--- src/rtl/dll_pkg.sv ---
// Shared types and constants for the data link control/management state machine.
package dll_pkg;

  typedef enum logic [1:0] {
    DL_INACTIVE = 2'd0,
    DL_INIT1    = 2'd1,
    DL_INIT2    = 2'd2,
    DL_ACTIVE   = 2'd3
  } dlcm_state_t;

  typedef enum logic [1:0] {
    FC_KIND_INIT1  = 2'd0,
    FC_KIND_INIT2  = 2'd1,
    FC_KIND_UPDATE = 2'd2,
    FC_KIND_NONE   = 2'd3
  } fc_kind_t;

  typedef enum logic [1:0] {
    FC_P         = 2'd0,
    FC_NP        = 2'd1,
    FC_CPL       = 2'd2,
    FC_TYPE_NONE = 2'd3
  } fc_type_t;

  localparam int unsigned RESEND_CYCLES_DEFAULT = 8500;

endpackage

--- src/rtl/dll_fc_seq.sv ---
// InitFC DLLP sequencer: walks VC 0..NUM_VC-1 x {P,NP,Cpl} with a req/ack
// handshake, then waits RESEND_CYCLES idle cycles before repeating.
module dll_fc_seq
  import dll_pkg::*;
#(
  parameter int unsigned NUM_VC        = 1,
  parameter int unsigned VC_W          = 3,
  parameter int unsigned RESEND_CYCLES = RESEND_CYCLES_DEFAULT
) (
  input  logic            clk,
  input  logic            srst,
  input  logic            run,
  input  logic            start,
  input  logic            phase_i,
  input  logic            ack_i,
  output logic            busy_o,
  output logic            done_o,
  output logic            phase_o,
  output fc_type_t        type_o,
  output logic [VC_W-1:0] vc_o
);

  localparam int unsigned     TW       = $clog2(RESEND_CYCLES);
  localparam logic [VC_W-1:0] LAST_VC  = VC_W'(NUM_VC - 1);
  localparam logic [TW-1:0]   TMR_LAST = TW'(RESEND_CYCLES - 1);

  typedef enum logic [1:0] {SQ_IDLE, SQ_SEND, SQ_WAIT} seq_state_t;

  seq_state_t      st_q, st_d;
  logic [VC_W-1:0] vc_q, vc_d;
  fc_type_t        ty_q, ty_d;
  logic [TW-1:0]   tmr_q, tmr_d;
  logic            ph_q, ph_d;

  assign busy_o  = (st_q == SQ_SEND);
  assign done_o  = busy_o && ack_i && (ty_q == FC_CPL) && (vc_q == LAST_VC);
  assign phase_o = ph_q;
  assign type_o  = ty_q;
  assign vc_o    = vc_q;

  always_comb begin
    st_d  = st_q;
    vc_d  = vc_q;
    ty_d  = ty_q;
    tmr_d = tmr_q;
    ph_d  = ph_q;
    case (st_q)
      SQ_SEND: begin
        if (ack_i) begin
          if (ty_q == FC_CPL) begin
            ty_d = FC_P;
            if (vc_q == LAST_VC) begin
              vc_d  = '0;
              tmr_d = '0;
              st_d  = SQ_WAIT;
            end else begin
              vc_d = vc_q + VC_W'(1);
            end
          end else begin
            ty_d = fc_type_t'(ty_q + 2'd1);
          end
        end
      end
      SQ_WAIT: begin
        if (tmr_q == TMR_LAST) st_d = SQ_SEND;
        else                   tmr_d = tmr_q + TW'(1);
      end
      default: ;
    endcase
    // A start coinciding with the last ack restarts at once, skipping the resend wait.
    if (start) begin
      st_d  = SQ_SEND;
      vc_d  = '0;
      ty_d  = FC_P;
      tmr_d = '0;
      ph_d  = phase_i;
    end
    if (!run) begin
      st_d  = SQ_IDLE;
      vc_d  = '0;
      ty_d  = FC_P;
      tmr_d = '0;
      ph_d  = 1'b0;
    end
  end

  always_ff @(posedge clk) begin
    if (srst) begin
      st_q  <= SQ_IDLE;
      vc_q  <= '0;
      ty_q  <= FC_P;
      tmr_q <= '0;
      ph_q  <= 1'b0;
    end else begin
      st_q  <= st_d;
      vc_q  <= vc_d;
      ty_q  <= ty_d;
      tmr_q <= tmr_d;
      ph_q  <= ph_d;
    end
  end

endmodule

--- src/rtl/dll_dlcmsm_mvc.sv ---
// Data Link Control and Management State Machine with multi-VC FC init:
// tracks FI1/FI2 per VC and steps DL_Inactive -> FC_INIT1 -> FC_INIT2 -> DL_Active.
module dll_dlcmsm_mvc
  import dll_pkg::*;
#(
  parameter int unsigned NUM_VC        = 1,
  parameter int unsigned VC_W          = 3,
  parameter int unsigned RESEND_CYCLES = RESEND_CYCLES_DEFAULT
) (
  input  logic                ssclk,
  input  logic                srst,
  input  logic                pl_link_up_i,
  input  logic                rx_fc_valid_i,
  input  logic [1:0]          rx_fc_kind_i,
  input  logic [1:0]          rx_fc_type_i,
  input  logic [VC_W-1:0]     rx_fc_vc_i,
  output logic                tx_fc_req_o,
  input  logic                tx_fc_ack_i,
  output logic                tx_fc_phase2_o,
  output logic [1:0]          tx_fc_type_o,
  output logic [VC_W-1:0]     tx_fc_vc_o,
  output logic [1:0]          state_o,
  output logic                link_up_o,
  output logic                dl_active_o,
  output logic [2*NUM_VC-1:0] fi_flags_o
);

  dlcm_state_t         state_q, state_d;
  logic [3*NUM_VC-1:0] fi1_sub_q, fi1_sub_d, fi1_set;
  logic [NUM_VC-1:0]   fi2_q, fi2_d, fi2_set, fi1_q;
  logic                rec_fi1, rec_fi2, all_fi1, all_fi2;
  logic                seq_run, seq_start, seq_phase, seq_busy, seq_done, seq_phase_o;
  fc_type_t            seq_type;
  logic [VC_W-1:0]     seq_vc;
  fc_kind_t            rx_kind;

  assign rx_kind = fc_kind_t'(rx_fc_kind_i);

  // Incoming sets are ORed in before the end-of-sequence check so an rx
  // landing on the last ack still counts for this sequence.
  always_comb begin
    fi1_set = '0;
    fi2_set = '0;
    fi1_q   = '0;
    all_fi1 = 1'b1;
    rec_fi1 = rx_fc_valid_i &&
              (((state_q == DL_INIT1) && (rx_kind == FC_KIND_INIT1)) ||
               ((state_q == DL_INIT2) && ((rx_kind == FC_KIND_INIT1) || (rx_kind == FC_KIND_INIT2))));
    rec_fi2 = rx_fc_valid_i && (state_q == DL_INIT2) &&
              ((rx_kind == FC_KIND_INIT2) || (rx_kind == FC_KIND_UPDATE));
    for (int unsigned v = 0; v < NUM_VC; v++) begin
      for (int unsigned t = 0; t < 3; t++) begin
        if ((rx_fc_vc_i == VC_W'(v)) && (rx_fc_type_i == 2'(t))) begin
          fi1_set[3*v+t] = rec_fi1;
          fi2_set[v]     = fi2_set[v] | rec_fi2;
        end
      end
    end
    fi1_sub_d = fi1_sub_q | fi1_set;
    fi2_d     = fi2_q | fi2_set;
    for (int unsigned v = 0; v < NUM_VC; v++) begin
      fi1_q[v] = &fi1_sub_q[3*v +: 3];
      all_fi1  = all_fi1 & (&fi1_sub_d[3*v +: 3]);
    end
    all_fi2 = &fi2_d;
  end

  always_comb begin
    state_d   = state_q;
    seq_start = 1'b0;
    seq_phase = 1'b0;
    case (state_q)
      DL_INACTIVE: begin
        state_d   = DL_INIT1;
        seq_start = 1'b1;
      end
      DL_INIT1: begin
        if (seq_done && all_fi1) begin
          state_d   = DL_INIT2;
          seq_start = 1'b1;
          seq_phase = 1'b1;
        end
      end
      DL_INIT2: begin
        if (seq_done && all_fi2) state_d = DL_ACTIVE;
      end
      default: ;
    endcase
    if (!pl_link_up_i) begin
      state_d   = DL_INACTIVE;
      seq_start = 1'b0;
    end
    seq_run = (state_d == DL_INIT1) || (state_d == DL_INIT2);
  end

  always_ff @(posedge ssclk) begin
    if (srst) begin
      state_q   <= DL_INACTIVE;
      fi1_sub_q <= '0;
      fi2_q     <= '0;
    end else begin
      state_q <= state_d;
      if (!pl_link_up_i) begin
        fi1_sub_q <= '0;
        fi2_q     <= '0;
      end else begin
        fi1_sub_q <= fi1_sub_d;
        fi2_q     <= fi2_d;
      end
    end
  end

  dll_fc_seq #(
    .NUM_VC        (NUM_VC),
    .VC_W          (VC_W),
    .RESEND_CYCLES (RESEND_CYCLES)
  ) u_seq (
    .clk     (ssclk),
    .srst    (srst),
    .run     (seq_run),
    .start   (seq_start),
    .phase_i (seq_phase),
    .ack_i   (tx_fc_ack_i),
    .busy_o  (seq_busy),
    .done_o  (seq_done),
    .phase_o (seq_phase_o),
    .type_o  (seq_type),
    .vc_o    (seq_vc)
  );

  assign tx_fc_req_o    = seq_busy && pl_link_up_i;
  assign tx_fc_phase2_o = seq_phase_o;
  assign tx_fc_type_o   = seq_type;
  assign tx_fc_vc_o     = seq_vc;
  assign state_o        = state_q;
  assign link_up_o      = (state_q == DL_INIT2) || (state_q == DL_ACTIVE);
  assign dl_active_o    = (state_q == DL_ACTIVE);
  assign fi_flags_o     = {fi2_q, fi1_q};

endmodule

--- config.mk ---
export PLATFORM = asap7
export DESIGN_NAME = dll_dlcmsm_mvc
export DESIGN_NICKNAME = d
export VERILOG_FILES = /design/src/rtl/dll_pkg.sv /design/src/rtl/dll_fc_seq.sv /design/src/rtl/dll_dlcmsm_mvc.sv
export SDC_FILE = /design/constraint.sdc
export NUM_CORES = 1
export LEC_CHECK = 0
export BUFFER_PORTS_ARGS = -buffer_cell BUFx2_ASAP7_75t_R
export CAP_MARGIN = 40
export CELL_PAD_IN_SITES_DETAIL_PLACEMENT = 0
export CELL_PAD_IN_SITES_GLOBAL_PLACEMENT = 2
export CORE_ASPECT_RATIO = 0.5
export CORE_MARGIN = 1
export CORE_UTILIZATION = 37
export CORNER = TC
export CTS_BUF_LIST = BUFx16f_ASAP7_75t_R
export DETAILED_ROUTE_END_ITERATION = 8
export GPL_ROUTABILITY_DRIVEN = 0
export PLACE_DENSITY = 0.92
export SETUP_SLACK_MARGIN = 15.0
export SYNTH_ARGS = -nofsm -noshare
export SYNTH_HDL_FRONTEND = slang
export SYNTH_SLANG_ARGS = --single-unit
export TNS_END_PERCENT = 30
--- constraint.sdc ---
# times in ps, capacitances in fF
create_clock -name ssclk -period 400 [get_ports ssclk]
set_input_delay 60 -clock ssclk [delete_from_list [all_inputs] [get_ports ssclk]]
set_output_delay 60 -clock ssclk [all_outputs]
set_load 1 [all_outputs]
==> qor.csv, run 1 <==
metric;value;unit
status;complete, no violations;
dpl_cell_area;26.8;sq um
rows;21;
worst_setup_path_end_kind;flip-flop;
period_needed;331;ps
final.setup_skew;2.39;ps
cts_buffers;3;
diodes;0;
synth-main-ff-cell;DFFHQNx1;
final_cell_area;27.8;sq um
p_sw;36.0;uW
wl_m2;182;um
p_comb_frac;0.049;
rsz0062_at_grt;no;
grt_overflow;0;
fin_crit_sh;0.828;
ys_warn_count;1;
power_density;6370;nW/um^2
clock_path_buffers;2;
startpoint_type;flip-flop;
grt_max_degree;22;
crit_end;u_seq.tmr_q[7];
clk_latency;38;ps
dr.first_iter.drc_count;24;
cts_root_buf;BUFx16f;
viasPerCell;6.65;
crit_slowest_cell;DFFHQNx1;
hold_viol;0;
seq_power_share;0.478;
crit_chain;INVx1 -> AND5x1 -> NAND2x2 -> AO211x2 -> OA221x2 -> OA211x2;
coreArea;65.2;sq um
p_int;141;uW
finalSetupViolCount;0;
io_pins;25;
crit_start;u_seq.st_q[0];
totalPowerFinal;177;uW
ctsResizeCount;0;
ant_nets;0;
drv_slew;0;
worstPathArrival;363;ps
fillers;340;
grt_pass1_wl;712;um
synth_cell_types;36;
cts-htree-levels;1;
grt_pass1_vias;1671;
layout.nets;233;
maxCapViolCount;0;
synth.net_count;212;
critPathKind;flip-flop to flip-flop;
fin_setup_tns;0;ps
ff2ff_path_depth;6;
r2r-start;u_seq.st_q[0];
vias;1741;
r2r_setup_slack;69;ps
dr_wl_m3;195;um
slowest_delay;64;ps
wirelength;420;um
power.share.clock;0.473;
fmax;3020;MHz
dr_wl_m4;31;um
layout_common_cells;28 x DFFHQNx1, 24 x BUFx2, 22 x INVx1, 17 x OA21x2, 14 x AND3x1;
path_max_fanout;21;
synthCells;200;
floorplan.initialDensity;0.378;
hold_class;flip-flop to flip-flop;
portBuffers;24;
ir_worst_vdd;3430;uV
cts_tree;built;
swShare;0.203;
synth-seq-area-share;0.331;
grt_usage;0.0505;
cellLeakagePower;26.6;nW
relSlewSlack;0.756;
clk_pin_slew_worst_paths;13;ps
worst_pin_slew;78.1;ps
mostFrequentLayoutCell;DFFHQNx1;
syn_to_final_growth;12.6;%
syn_area_per_cell;0.123;sq um
ys_ff_latch;28;
cts_sinks;28;
postCtsSetupBuffers;0;
async_flop_share;0;
die_x;13.6;um
required;431;ps
die-area;105;sq um
timing.rr.end;u_seq.tmr_q[7];
netlist_area;24.7;sq um
hp-start;fi1_sub_q[2];
layout-drive-gt1-share;0.382;
wl_per_cell;1.60;um
first_pass_iters;3;
die_height;7.78;um
hpwlAfterDp;321;um
whs;60.6;ps
ctsHoldBuffers;0;
drc_errors;0;
==> worst min path at each step <==
stage                   endpoint  slack, ps  cells after the start
finish              fi1_sub_q[2]         61                      1
global route        fi1_sub_q[2]         64                      1
CTS                 fi1_sub_q[2]         62                      1
detailed placement  fi1_sub_q[2]         62                      1
global placement    fi1_sub_q[2]         61                      1
floorplan           fi1_sub_q[2]         57                      1
==> sequential cells by signal, indices dropped and copies added (netlist names) <==
signal         count
fi2_q              1
u_seq.phase_o      1
u_seq.type_o       2
u_seq.vc_o         3
fi1_sub_q          3
u_seq.tmr_q       14
state_o            2
u_seq.st_q         2
==> metrics by stage <==
step,util,cells,worst slack [ps]
after floorplan,-,200,100
after global placement,0.410,258,58.4
after detailed placement,0.410,258,55.3
after CTS,0.426,262,69.8
after global routing,0.426,262,55.0
final,0.426,262,68.8
==> kinds of logic (layout without fill, tap and decap cells) <==
| group | count (synthesis) | count (layout) | synth area share |
|---|---|---|---|
| buf+inv | 35 | 55 | 0.0910 |
| xor+xnor | 2 | 2 | 0.0130 |
| compound gates | 57 | 57 | 0.269 |
| simple gates | 78 | 78 | 0.297 |
| flops | 28 | 28 | 0.331 |
==> worst max-delay path, delay by kind of cell, from the launching register on <==
| family | cells | cell delay, ps |
|---|---|---|
| simple gates | 2 | 87 |
| compound gates | 3 | 144 |
| buf+inv | 1 | 23 |
| flops | 1 | 64 |
==> power groups by stage <==
| stage | Clock [mW] | Combinational [mW] | Sequential, mW |
|---|---|---|---|
| after detailed placement | 0 | 0.00875 | 0.0868 |
| after CTS | 0.0847 | 0.00878 | 0.0846 |
| after global routing | 0.0874 | 0.00921 | 0.0843 |
| after global placement | 0 | 0.00871 | 0.0868 |
| final | 0.0838 | 0.00867 | 0.0846 |
| after floorplan | 0 | 0.00622 | 0.0864 |
==> metal layers <==
metal	part of all wire	GRT usage
M2	0.43	0.112
M3	0.46	0.103
M4	0.074	0.0222
M5	0.026	0.00759
M6	0	0
M7	0	0
==> cell usage after synthesis (all sizes together) (7+ instances only) <==
library cell | count | area, sq um
OR3 | 8 | 0.700
AND3 | 14 | 1.22
AOI21 | 7 | 0.816
DFFHQN | 28 | 8.16
INV | 25 | 1.17
OAI21 | 8 | 0.933
OR5 | 7 | 0.831
AO21 | 11 | 0.977
BUF | 10 | 1.08
OA211 | 7 | 0.816
OR2 | 9 | 0.787
NOR2 | 11 | 0.962
OA21 | 17 | 1.74
AND2 | 8 | 0.758
NAND2 | 13 | 1.20
==> cell type report <==
cell class	count	area, sq um	area share
inverter	25	1.17	0.0420
tap	42	1.22	0.0441
clock inverter	1	0.0729	0.00262
timing repair buffer	26	1.92	0.0693
clock buffer	3	0.962	0.0346
sequential	28	8.16	0.294
multi-input combinational	137	14.3	0.514
(Power assumes the default switching activity.)
==> run 2, diff against run 1 <==
--- a/config.mk
+++ b/config.mk
@@ -11,12 +11,12 @@
 export CELL_PAD_IN_SITES_GLOBAL_PLACEMENT = 2
 export CORE_ASPECT_RATIO = 0.5
 export CORE_MARGIN = 1
-export CORE_UTILIZATION = 37
+export CORE_UTILIZATION = 33
 export CORNER = TC
 export CTS_BUF_LIST = BUFx16f_ASAP7_75t_R
 export DETAILED_ROUTE_END_ITERATION = 8
 export GPL_ROUTABILITY_DRIVEN = 0
-export PLACE_DENSITY = 0.92
+export PLACE_DENSITY = 0.87
 export SETUP_SLACK_MARGIN = 15.0
 export SYNTH_ARGS = -nofsm -noshare
 export SYNTH_HDL_FRONTEND = slang
==> constraint.sdc (replaced) <==
# times in ps, capacitances in fF
create_clock -name ssclk -period 300 [get_ports ssclk]
set_input_delay 45 -clock ssclk [delete_from_list [all_inputs] [get_ports ssclk]]
set_output_delay 45 -clock ssclk [all_outputs]
set_load 1 [all_outputs]
==> qor.csv, run 2 (synthesized netlist as in run 1, its figures left out) <==
metric;value;unit;change
portBuffers;24;;unchanged
post-place-ws;-1.65;ps;-57.0 ps
cts_tree;built;;
finalSetupViolCount;0;;unchanged
startpoint_type;flip-flop;;
worstPathArrival;314;ps;-48 ps
wl_per_cell;1.55;um;-3.1%
final.setup_skew;2.02;ps;-0.365 ps
seqCellArea;8.16;sq um;unchanged
ir_worst_vdd;3830;uV;+12%
timing.rr.end;u_seq.tmr_q[8];;
grt_pass1_wl;772;um;+8.4%
grt_pass1_vias;1802;;+7.8%
wl_m2;202;um;+11%
diodes;0;;unchanged
hold_viol;0;;unchanged
fin_setup_tns;0;ps;unchanged
drc_errors;0;;unchanged
dr_wl_m4;24;um;-23%
dr_wl_m3;214;um;+9.7%
hp-start;srst;;
fin_crit_sh;0.933;;+0.105
cts_sinks;28;;unchanged
clk_pin_slew_worst_paths;13;ps;about the same
worstHoldEndpoint;state_o[1];;
power_density;7880;nW/um^2;+24%
syn_to_final_growth;22.6;%;
totalPowerFinal;239;uW;+35%
rows;22;;+4.8%
clock_path_buffers;2;;unchanged
dr.first_iter.drc_count;45;;+88%
ff2ff_path_depth;8;;+2
relSlewSlack;0.808;;+0.0523
worstHoldPathCells;4;;+3
period_needed;280;ps;-51.4 ps
grt_overflow;0;;unchanged
vias;1816;;+4.3%
required;334;ps;-97 ps
postCtsSetupBuffers;0;;unchanged
rsz0062_at_grt;yes;;
status;complete, no violations;;
r2r_setup_slack;20;ps;-49 ps
largest_reg_flops;14;;unchanged
r2r-start;u_seq.tmr_q[3];;
layout_setup_ws;20.2;ps;-48.6 ps
hold_class;input pin to flip-flop;;
layout_common_cells;28 x DFFHQNx1, 28 x BUFx3, 24 x BUFx2, 22 x INVx1, 17 x OA21x2;;
layout-drive-gt1-share;0.449;;+0.0676
die_x;14.2;um;+5.0%
grt_max_degree;17;;-23%
dpl_cell_area;29.1;sq um;+8.9%
top_register;u_seq.tmr_q;;
path_max_fanout;7;;-67%
floorplan.initialDensity;0.341;;-0.0380
multi_input_area;14.3;sq um;unchanged
worst_pin_slew;61.4;ps;-16.7 ps
hpwlAfterDp;365;um;+14%
coreArea;72.5;sq um;+11%
die_height;8.12;um;+4.4%
ctsHoldBuffers;0;;unchanged
fmax;3570;MHz;+18%
cts_root_buf;BUFx16f;;
clk_latency;38;ps;about the same
final_cell_area;30.3;sq um;+8.9%
worst_setup_path_end_kind;flip-flop;;
layout.nets;260;;+12%
maxCapViolCount;0;;unchanged
first_pass_iters;5;;+2
cts_buffers;3;;unchanged
ant_nets;0;;unchanged
io_pins;25;;unchanged
viasPerCell;6.24;;-6.1%
cts-htree-levels;1;;unchanged
grt_usage;0.0513;;+0.000803
die-area;115;sq um;+9.6%
wirelength;452;um;+7.6%
critPathKind;flip-flop to flip-flop;;
cellLeakagePower;31.9;nW;+20%
ctsResizeCount;0;;unchanged
drv_slew;0;;unchanged
fillers;369;;+8.5%
==> run 2: power breakdown <==
group | switching, mW | internal, mW | total (mW)
Combinational | 0.00705 | 0.00716 | 0.0142
Sequential | 0.000580 | 0.112 | 0.112
Clock | 0.0410 | 0.0709 | 0.112
==> run 2: layout make-up <==
cell class	count	share of cell area
multi-input cells	137	0.472
flip-flops and latches	28	0.270
inverters	25	0.0385
repair buffers	53	0.144
clock buffers	3	0.0318
clock inverters	1	0.00241
well taps	44	0.0424
==> run 2: how the worst max path moves through the flow <==
stage                         from              end  slack (ps)  cells past startpoint
floorplan           u_seq.tmr_q[3]  u_seq.tmr_q[13]           2                      5
global placement     rx_fc_vc_i[1]    u_seq.phase_o           2                      8
detailed placement   rx_fc_vc_i[1]    u_seq.phase_o          -2                      8
CTS                 u_seq.tmr_q[1]  u_seq.tmr_q[10]          16                      6
global route        u_seq.tmr_q[3]   u_seq.tmr_q[8]          10                      8
finish              u_seq.tmr_q[3]   u_seq.tmr_q[8]          20                      8
==> run 2: critical path, cell delays in order (launching register included) <==
cell and delay [ps]:
DFFHQNx1 54, BUFx3 25, NAND2x1 9, OR5x1 54, OAI21x1 32, BUFx3 37, NOR2x1 16, OA21x2 25
OA21x2 23
==> run 2: per-stage QoR <==
stage | std cells | utilization | hold WS [ps]
after global placement | 286 | 0.402 | 60.9
after detailed placement | 286 | 0.402 | 60.3
after global routing | 291 | 0.418 | 58.0
after CTS | 290 | 0.416 | 56.9
after floorplan | 200 | - | 56.8
final | 291 | 0.418 | 57.5
==> run 2: routing by layer <==
layer | vias up | track usage | part of all wire
M5 | 0 | 0.0125 | 0.022
M6 | 0 | 0 | 0
M2 | 951 | 0.115 | 0.45
M3 | 57 | 0.101 | 0.47
M4 | 15 | 0.0214 | 0.053
M1 | 793 | - | -
M7 | - | 0 | 0
